==> config.mk <==
export PLATFORM = ihp-sg13g2
export DESIGN_NAME = four_bit_adder_arbiter
export DESIGN_NICKNAME = d
export VERILOG_FILES = /design/src/rtl/adder_pkg.sv /design/src/rtl/four_bit_adder_EC.sv /design/src/rtl/four_bit_adder_arbiter.sv
export SDC_FILE = /design/constraint.sdc
export NUM_CORES = 1
export LEC_CHECK = 0
export BUFFER_PORTS_ARGS = -buffer_cell sg13g2_buf_4
export CAP_MARGIN = 20
export CORE_MARGIN = 22
export CORE_UTILIZATION = 50
export CTS_BUF_LIST = sg13g2_buf_4
export DETAILED_ROUTE_END_ITERATION = 8
export GPL_ROUTABILITY_DRIVEN = 0
export PLACE_DENSITY = 0.76
export SLEW_MARGIN = 0
export SYNTH_ARGS = -nofsm -noshare
export SYNTH_HDL_FRONTEND = slang
export SYNTH_SLANG_ARGS = --single-unit
==> constraint.sdc <==
create_clock -name clk -period 1.3 [get_ports clk]
set_input_delay 0.065 -clock clk [delete_from_list [all_inputs] [get_ports clk]]
set_output_delay 0.065 -clock clk [all_outputs]
set_load 0.05 [all_outputs]
==> src/rtl/adder_pkg.sv <==
// Shared definitions for the adder arbiter: FSM state encoding and datapath widths.
package adder_pkg;

  typedef enum logic [1:0] {
    IDLE = 2'd0,
    ADD  = 2'd1,
    HOLD = 2'd2
  } state_t;

  localparam int W     = 4;
  localparam int SUM_W = 5;

endpackage

==> src/rtl/four_bit_adder_EC.sv <==
// Unsigned 4-bit adder with the carry returned as bit 4 of SUM.
module four_bit_adder_EC (
  input  logic [3:0] A,
  input  logic [3:0] B,
  output logic [4:0] SUM
);

  assign SUM = {1'b0, A} + {1'b0, B};

endmodule

==> src/rtl/four_bit_adder_arbiter.sv <==
// Two-port round-robin (or fixed-priority) front end sharing one four_bit_adder_EC.
// One operation in flight at a time: IDLE accepts, ADD registers the sum, HOLD waits for the consumer.
module four_bit_adder_arbiter #(
  parameter bit RR_EN = 1'b1,
  parameter int W     = 4
) (
  input  logic         clk,
  input  logic         reset,
  input  logic         req0_valid,
  input  logic [W-1:0] req0_a,
  input  logic [W-1:0] req0_b,
  output logic         req0_ready,
  input  logic         req1_valid,
  input  logic [W-1:0] req1_a,
  input  logic [W-1:0] req1_b,
  output logic         req1_ready,
  output logic         res_valid,
  output logic [W:0]   res_sum,
  output logic         res_id,
  input  logic         res_ready,
  output logic         busy
);

  import adder_pkg::*;

  state_t       r_state;
  logic [W-1:0] r_a;
  logic [W-1:0] r_b;
  logic         r_id;
  logic         r_last_id;
  logic         r_res_valid;
  logic [W:0]   r_res_sum;
  logic         r_res_id;
  logic [W:0]   w_sum;
  logic         w_req0_ready;
  logic         w_req1_ready;

  four_bit_adder_EC u_adder (
    .A   (r_a),
    .B   (r_b),
    .SUM (w_sum)
  );

  // Grant: only in IDLE and out of reset; on contention the port that did not win last goes next.
  always_comb begin
    w_req0_ready = 1'b0;
    w_req1_ready = 1'b0;
    if (!reset && (r_state == IDLE)) begin
      if (req0_valid && req1_valid) begin
        if (RR_EN && !r_last_id) begin
          w_req1_ready = 1'b1;
        end else begin
          w_req0_ready = 1'b1;
        end
      end else if (req0_valid) begin
        w_req0_ready = 1'b1;
      end else if (req1_valid) begin
        w_req1_ready = 1'b1;
      end else begin
        w_req0_ready = 1'b0;
        w_req1_ready = 1'b0;
      end
    end else begin
      w_req0_ready = 1'b0;
      w_req1_ready = 1'b0;
    end
  end

  // Operation sequencer: capture winner, register sum, hold until consumed.
  always_ff @(posedge clk) begin
    if (reset) begin
      r_state     <= IDLE;
      r_a         <= {W{1'b0}};
      r_b         <= {W{1'b0}};
      r_id        <= 1'b0;
      r_last_id   <= 1'b1;
      r_res_valid <= 1'b0;
      r_res_sum   <= {(W+1){1'b0}};
      r_res_id    <= 1'b0;
    end else begin
      case (r_state)
        IDLE: begin
          if (w_req0_ready) begin
            r_a       <= req0_a;
            r_b       <= req0_b;
            r_id      <= 1'b0;
            r_last_id <= 1'b0;
            r_state   <= ADD;
          end else if (w_req1_ready) begin
            r_a       <= req1_a;
            r_b       <= req1_b;
            r_id      <= 1'b1;
            r_last_id <= 1'b1;
            r_state   <= ADD;
          end else begin
            r_state <= IDLE;
          end
        end
        ADD: begin
          r_res_sum   <= w_sum;
          r_res_id    <= r_id;
          r_res_valid <= 1'b1;
          r_state     <= HOLD;
        end
        HOLD: begin
          if (res_ready) begin
            r_res_valid <= 1'b0;
            r_state     <= IDLE;
          end else begin
            r_state <= HOLD;
          end
        end
        default: begin
          r_res_valid <= 1'b0;
          r_state     <= IDLE;
        end
      endcase
    end
  end

  assign req0_ready = w_req0_ready;
  assign req1_ready = w_req1_ready;
  assign res_valid  = r_res_valid;
  assign res_sum    = r_res_sum;
  assign res_id     = r_res_id;
  assign busy       = (r_state != IDLE);

endmodule

==> results of run 1 <==
## final timing paths
check,cells past startpoint,endpoint
max,5,req0_ready
min reg2reg,2,res_sum[1]
max reg2reg,6,r_b[1]
min,2,r_id
## through the flow
step / utilization, % / setup WS (ns)
after floorplan: - / 0.172
after global placement: 67.5 / 0.150
after detailed placement: 67.5 / 0.0905
after CTS: 69.6 / 0.0402
after global routing: 69.6 / 0.0607
final: 69.6 / 0.148
## layer usage
layer / GRT usage [%] / share of wire (%) / wire [um]
Metal2: 13.0 / 54 / 1920
Metal3: 7.47 / 44 / 1560
Metal4: 0 / 1.7 / 61
Metal5: 0 / 0 / 0
## layout by cell type, fill, tap and decap left out, drive strengths merged, types with 2 or more instances in the layout
cell type and n:
xnor2 2, nor2 10, o21ai 14, nand3 3
tiehi 19, a21oi 15, dfrbpq 19, inv 20
a21o 2, and3 2, nand3b 2, xor2 3
nand2 8, buf 42, nor2b 4, mux2 8
a22oi 2, nor3 8
## flip-flops by register name (all words and copies together) (netlist names)
register	count
r_id	1
res_id	1
res_valid	1
r_state	2
res_sum	5
r_a	4
r_last_id	1
r_b	4
## final cells by class
type | count | area (um^2)
tie | 19 | 138
inverter | 19 | 109
sequential | 19 | 931
fill | 193 | 1160
multi-input combinational | 86 | 902
timing repair buffer | 37 | 490
clock inverter | 1 | 5.44
clock buffer | 5 | 72.6
## critical path, delay by kind of cell, from the launching register on
family,cells,cell delay (ns)
and+or+nand+nor,2,0.28
buffers and inverters,3,0.40
DFF,1,0.22
## report_power, final
group,total [mW],switching (mW),internal [mW]
Clock,0.270,0.126,0.143
Sequential,0.884,0.0315,0.853
Combinational,0.253,0.135,0.117
Total,1.41,0.293,1.11
## repair_timing
action                     CTS  global route
setup buffers                0             0
hold buffers                 0             0
setup endpoints to repair    0             3
resized for setup            0             1
## synth_stat cells (all sizes together) (2+ instances only)
cell	n
buf	4
inv	19
mux2	8
xnor2	2
a21o	2
xor2	3
and3	2
nor2	10
nor2b	4
nand3b	2
nand3	3
a21oi	15
nor3	8
a22oi	2
dfrbpq	19
nand2	8
o21ai	14
## kinds of logic after synthesis
kind of cell / Yosys count / share of synthesized area, %
AND/OR/NAND/NOR: 40 / 18.4
flip-flops: 19 / 46.6
AO/OA/AOI/OAI: 33 / 15.8
multiplexers: 8 / 7.27
buffers and inverters: 23 / 7.90
XOR/XNOR: 5 / 3.63
other: 1 / 0.363
==> results.json, run 1 <==
{
  "final_area_mm2": 0.00265,
  "die_h_um": 107,
  "synth_ff_type": "dfrbpq_1",
  "min_path_type": "input port to flop",
  "routed-via-count": 944,
  "ys_ff_latch": 19,
  "cts.clk_slew.worst_paths_ns": 0.04,
  "yosys_warnings": 1,
  "portBuffers": 30,
  "period_minus_slack_ns": 1.15,
  "slew_viol_final": 0,
  "outcome": "complete, no violations",
  "cts_tree": "done",
  "post_drt_wl_per_cell_um": 19.0,
  "regToRegSetupSlack_ns": 0.16,
  "core_mm2": 0.00380,
  "p_per_area_mw_per_mm2": 531,
  "postPlaceCellArea_mm2": 0.00257,
  "cts.sinks": 19,
  "skew_ns": 0.00456,
  "grt_usage_pct": 4.94,
  "required_ns": 1.24,
  "post-route-period-util_pct": 88.6,
  "arrival_ns": 1.09,
  "path_max_fanout": 8,
  "wirelength_um": 3540,
  "ys_seq_area_share_pct": 46.6,
  "ios": 31,
  "fmax_mhz": 868,
  "n_antenna_cell": 0,
  "synth.distinct_cells": 27,
  "crit_chain": "nor2_2 > inv_4 > nor4_2 > buf_2 > buf_4",
  "grt_pass1_vias": 1021,
  "tightest_slew_ns": 0.213,
  "start_util_pct": 52.5,
  "die_x_um": 107,
  "critPathMaxStageDelay_ns": 0.22,
  "yosysTopAreaCell": "dfrbpq_1",
  "startpoint_type": "flop",
  "p_leak_nw": 86.7,
  "insertion_delay_ns": 0.19,
  "layout-drive-gt1-share_pct": 22.6,
  "grt_pass1_wl_um": 5970,
  "drv_fanout": 0,
  "r2r-start": "r_state[0]",
  "hold_start": "reset",
  "tap_cells": 0,
  "endpoint_kind": "primary output",
  "slew_headroom_pct": 91.5,
  "syn_to_final_growth_pct": 32.5,
  "hold_viol": 0,
  "grt_max_degree": 9,
  "cts_made_buffers": 5,
  "htreeDepth": 2,
  "clk_path_buf_depth": 2,
  "antenna_found_initial": 0,
  "ant_nets": 0,
  "worstSetupPathType": "flop to primary output",
  "drc": 0,
  "gr-total-overflow": 0,
  "syn_area_mm2": 0.00200,
  "cp-startpoint": "r_state[0]",
  "dr.pass1.iters": 4,
  "post-place-cells": 180,
  "cap_violations": 0,
  "hpwlAfterDp_um": 2920,
  "viasPerCell": 5.08,
  "fin_cells": 186,
  "rsz0062_at_grt": "no",
  "power_mw": 1.41,
  "ir_worst_vdd_uv": 3260,
  "die-area_mm2": 0.0115,
  "finalSetupTns_ns": 0,
  "setup_viol": 0,
  "cts.root.buffer_cell": "buf_4",
  "hold_slack_ns": 0.0243,
  "crit_path_top_delay_cell": "dfrbpq_1",
  "syn_inst": 129,
  "drtIter0Drc": 42,
  "synth_top_area_share_pct": 46.6,
  "rows": 16,
  "syn_avg_cell_area_um2": 15.5,
  "final_nets": 208,
  "synth_area_leaders": "dfrbpq_1 (47%), mux2_1 (7.3%), a21oi_1 (6.4%)"
}
Power figures use the tool's default switching activity.
==> run 2, diff against run 1 <==
- clock period: 1.3 -> 1.35 ns (I/O delays scaled with it)
==> run 2 against run 1 <==
  * Wire length rose by 6.5%
  * Clock skew up 0.00061 ns
  * Final area barely moved
  * Sequential share of layout area is essentially flat
  * Count of clock-buffer cells in the layout unchanged
  * Total power shrank 3.3%
  * Global-route usage is 0.20 points higher
  * Register-to-register slack improved by 0.04 ns
  * Hold slack improved by 0.0097 ns
  * Setup slack better by 0.038 ns
  * Non-clock buffer count stayed put
  * Critical path type unchanged
  * Largest power group unchanged
==> results.json, run 2 (synthesis gave the netlist of run 1 again) <==
{
  "outcome": "complete, no violations",
  "switching_share_pct": 21.2,
  "period_minus_slack_ns": 1.16,
  "start_util_pct": 52.5,
  "required_ns": 1.28,
  "final_nets": 208,
  "p_seq_share_pct": 62.7,
  "cp-startpoint": "r_state[0]",
  "core_mm2": 0.00380,
  "postPlaceCellArea_mm2": 0.00257,
  "rsz0062_at_grt": "no",
  "clockPowerShare_pct": 19.3,
  "ir_worst_vdd_uv": 7110,
  "post_drt_wl_per_cell_um": 20.3,
  "regToRegSetupSlack_ns": 0.20,
  "drc": 0,
  "syn_to_final_growth_pct": 32.4,
  "post-route-period-util_pct": 86.2,
  "final_area_mm2": 0.00265,
  "slew_viol_final": 0,
  "dr.pass1.iters": 4,
  "finalSetupTns_ns": 0,
  "fin_util_pct": 69.6,
  "insertion_delay_ns": 0.19,
  "rr_endpoint": "r_b[3]",
  "grt_usage_pct": 5.14,
  "hold_buffers": 0,
  "rows": 16,
  "grt_max_degree": 9,
  "ant_nets": 0,
  "cts.clk_slew.worst_paths_ns": 0.04,
  "cap_violations": 0,
  "arrival_ns": 1.10,
  "worstSetupPathType": "flop to primary output",
  "drv_fanout": 0,
  "p_per_area_mw_per_mm2": 514,
  "startpoint_type": "flop",
  "slew_headroom_pct": 90.7,
  "tap_cells": 0,
  "routed-via-count": 957,
  "setup.worst_path.end": "req0_ready",
  "drtIter0Drc": 68,
  "portBuffers": 30,
  "die_x_um": 107,
  "hold_viol": 0,
  "power_mw": 1.36,
  "endpoint_kind": "primary output",
  "wirelength_um": 3770,
  "ios": 31,
  "die_h_um": 107,
  "intPower_mw": 1.07,
  "grt_pass1_vias": 1034,
  "cts_made_buffers": 5,
  "cts.sinks": 19,
  "layout-drive-gt1-share_pct": 22.0,
  "n_antenna_cell": 0,
  "tightest_slew_ns": 0.233,
  "skew_ns": 0.00517,
  "p_leak_nw": 87.4,
  "r2r-start": "r_state[0]",
  "gr-total-overflow": 0,
  "min_path_type": "input port to flop",
  "antenna_found_initial": 0,
  "postCtsSetupRepairBufs": 0,
  "final_common_cell": "buf_4",
  "setup_viol": 0,
  "cts_resized": 0,
  "fmax_mhz": 860,
  "p_comb_share_pct": 18.0,
  "reg2reg_depth": 6,
  "grt_pass1_wl_um": 6200,
  "viasPerCell": 5.15,
  "clk_path_buf_depth": 2,
  "die-area_mm2": 0.0115,
  "cts_tree": "done",
  "path_max_fanout": 8,
  "p_switching_uw": 288,
  "htreeDepth": 2,
  "hpwlAfterDp_um": 3040,
  "cts.root.buffer_cell": "buf_4",
  "mostFrequentLayoutCells": "buf_4 (35), inv_1 (19), dfrbpq_1 (19), tiehi (19)",
  "largest_reg_flops": 5
}
-- run 2: cell types whose count changed in the layout (fill, tap and decap cells not counted) --
cell	previous run	this run
buf_2	2	1
buf_1	5	6
-- run 2: worst max-delay path: stages, from the launching register on --
cell and delay (ns):
dfrbpq_1 0.22, nor2_2 0.13, inv_4 0.06, nor4_2 0.16, buf_2 0.18, buf_4 0.16
-- run 2: metal layers --
| layer | GRT usage [%] | vias up | wire length, um |
|---|---|---|---|
| Metal1 | - | 540 | - |
| Metal2 | 14.2 | 410 | 2150 |
| Metal3 | 7.28 | 7 | 1590 |
| Metal4 | 0 | 0 | 26 |
| Metal5 | 0 | - | 0 |
-- run 2: how the worst min path moves through the flow --
stage | from | to | slack [ns] | depth (start not counted)
3_3_place_gp | reset | r_id | 0.23 | 2
2_1_floorplan | req1_valid | r_id | 0.19 | 2
6_report | reset | r_id | 0.03 | 2
5_1_grt | reset | r_id | 0.03 | 2
4_1_cts | reset | r_id | 0.03 | 2
3_5_place_dp | reset | r_id | 0.23 | 2
-- run 2: final cells by class --
cell class / instances / area (um^2)
Timing Repair Buffer: 37 / 488
Sequential cell: 19 / 931
Inverter: 19 / 109
Clock buffer: 5 / 72.6
Multi-Input combinational cell: 86 / 902
Tie cell: 19 / 138
Clock inverter: 1 / 5.44
Fill cell: 193 / 1160
-- run 2: metrics by stage --
stage | cells | hold WS (ns) | setup WS [ns]
after floorplan | 147 | 0.189 | 0.222
after global routing | 186 | 0.0307 | 0.0822
after CTS | 186 | 0.0322 | 0.0831
after global placement | 180 | 0.229 | 0.201
after detailed placement | 180 | 0.234 | 0.147
final | 186 | 0.0340 | 0.187
-- run 2: power groups by stage --
stage	clock, mW	sequential (mW)	combinational [mW]
2_1_floorplan	0	0.880	0.134
3_3_place_gp	0	0.858	0.237
3_5_place_dp	0	0.860	0.242
4_1_cts	0.269	0.852	0.245
5_1_grt	0.289	0.856	0.269
6_report	0.263	0.852	0.245
==> run 3, diff against run 2 <==
- CELL_PAD_IN_SITES_DETAIL_PLACEMENT: default -> 0
- CELL_PAD_IN_SITES_GLOBAL_PLACEMENT: default -> 1
- CORE_UTILIZATION: 50 -> 46
- PLACE_DENSITY: 0.76 -> 0.93
==> run 3 against run 2 <==
  * Sequential share of layout area barely moved
  * Final area about the same
  * Wire length shrank 6.6%
  * Sequential power barely moved
  * Die area grew 5.1%
  * Clock power fell by 2%
  * Highest routed layer unchanged
  * Register-to-register slack lost 0.05 ns
  * Non-clock buffer count did not move
  * Via count up 0.10%
  * Total power down 0.60%
  * First-iteration DRC count decreased by 38%
==> results.json, run 3 (synthesis gave the netlist of run 1 again) <==
{
  "ant_nets": 0,
  "multi_input_area_um2": 902,
  "worstSetupPathType": "flop to primary output",
  "ios": 31,
  "grt_usage_pct": 4.53,
  "period_minus_slack_ns": 1.23,
  "mostFrequentLayoutCells": "buf_4 (35), inv_1 (19), dfrbpq_1 (19), tiehi (19)",
  "slew_viol_final": 0,
  "p_per_area_mw_per_mm2": 511,
  "final_area_mm2": 0.00264,
  "final_nets": 208,
  "postPlaceCellArea_mm2": 0.00257,
  "min_path_type": "input port to flop",
  "tightest_slew_ns": 0.206,
  "cts_resized": 0,
  "finalSetupTns_ns": 0,
  "layout-drive-gt1-share_pct": 21.5,
  "hold_slack_ns": 0.0281,
  "route.metal3.wl_um": 1530,
  "portBuffers": 30,
  "fmax_mhz": 814,
  "outcome": "complete, no violations",
  "cts.sinks": 19,
  "arrival_ns": 1.16,
  "routed-via-count": 958,
  "drc": 0,
  "fill_cells": 227,
  "rows": 17,
  "critPathMaxStageDelay_ns": 0.23,
  "hold_buffers": 0,
  "cp-startpoint": "r_state[0]",
  "final_common_cell": "buf_4",
  "wirelength_metal2_um": 1960,
  "core_mm2": 0.00423,
  "cts.clk_slew.worst_paths_ns": 0.04,
  "post-route-period-util_pct": 91.0,
  "htreeDepth": 2,
  "n_antenna_cell": 0,
  "setup.worst_path.end": "req0_ready",
  "die_x_um": 110,
  "regToRegSetupSlack_ns": 0.15,
  "die-area_mm2": 0.0121,
  "skew_ns": 0.00279,
  "seq_area_um2": 931,
  "rsz0062_at_grt": "no",
  "grt_max_degree": 9,
  "post_drt_wl_per_cell_um": 18.9,
  "slew_headroom_pct": 91.8,
  "wirelength_um": 3520,
  "viasPerCell": 5.15,
  "reg2reg_depth": 6,
  "grt_pass1_vias": 1021,
  "gr-total-overflow": 0,
  "drv_fanout": 0,
  "ir_worst_vdd_uv": 2900,
  "hpwlAfterDp_um": 2950,
  "dr.pass1.iters": 4,
  "rr_endpoint": "r_a[3]",
  "die_h_um": 110,
  "hold_viol": 0,
  "cts.root.buffer_cell": "buf_4",
  "startpoint_type": "flop",
  "grt_pass1_wl_um": 6030,
  "crit_chain": "nor2_2 > inv_4 > nor4_2 > buf_1 > buf_4",
  "syn_to_final_growth_pct": 32.3,
  "path_max_fanout": 8,
  "cap_violations": 0,
  "start_util_pct": 47.3,
  "p_leak_nw": 113,
  "drtIter0Drc": 42,
  "cts_tree": "done",
  "largest_reg_flops": 5,
  "endpoint_kind": "primary output",
  "antenna_found_initial": 0,
  "tap_cells": 0,
  "insertion_delay_ns": 0.18,
  "clk_path_buf_depth": 2,
  "postCtsSetupRepairBufs": 0,
  "cts_made_buffers": 5,
  "required_ns": 1.28,
  "setup_viol": 0,
  "crit_path_top_delay_cell": "buf_1",
  "wl_metal4_um": 34,
  "r2r-start": "r_state[0]"
}
[run 3: cell types whose count changed in the layout (fill, tap and decap cells not counted)]
cell / before / now
buf_1: 6 / 7
buf_2: 1 / 0
[run 3: per-stage QoR]
| step | util [%] | power, mW | worst slack (ns) | std cells |
|---|---|---|---|---|
| finish | 62.6 | 1.35 | 0.122 | 186 |
| global route | 62.6 | 1.42 | 0.0131 | 186 |
| floorplan | - | 1.01 | 0.222 | 147 |
| CTS | 62.6 | 1.37 | 0.102 | 186 |
| detailed placement | 60.7 | 1.10 | 0.153 | 180 |
| global placement | 60.7 | 1.10 | 0.198 | 180 |
[run 3: power breakdown]
group          internal, mW  total (mW)  switching (mW)
clock network         0.138       0.259           0.121
logic                 0.112       0.241           0.130
registers             0.821       0.851          0.0301
[run 3: worst min-delay path by stage]
stage / cells past startpoint / slack, ns / endpoint / start
5_1_grt: 2 / 0.01 / r_id / reset
3_5_place_dp: 2 / 0.22 / r_id / reset
4_1_cts: 2 / 0.02 / r_id / reset
3_3_place_gp: 2 / 0.22 / r_id / reset
2_1_floorplan: 2 / 0.19 / r_id / req1_valid
6_report: 2 / 0.03 / r_id / reset
[run 3: cell type report]
cell class / instances / share of cell area [%]
clock buffer: 5 / 2.75
clock inverter: 1 / 0.206
inverter: 19 / 4.12
multi-input combinational: 86 / 34.1
sequential: 19 / 35.2
tie: 19 / 5.22
timing repair buffer: 37 / 18.4
[run 3: critical path, delay by kind of cell (launching register included)]
family	cells	cell delay (ns)
buffers and inverters	3	0.48
flip-flops	1	0.22
AND/OR/NAND/NOR	2	0.27
[run 3: per-layer routing]
metal   track usage, %  up-vias  part of all wire (%)
Metal1               -      543                     -
Metal4               0        0                  0.97
Metal5               0        -                     0
Metal3            7.14       11                    43
Metal2            11.5      404                    56
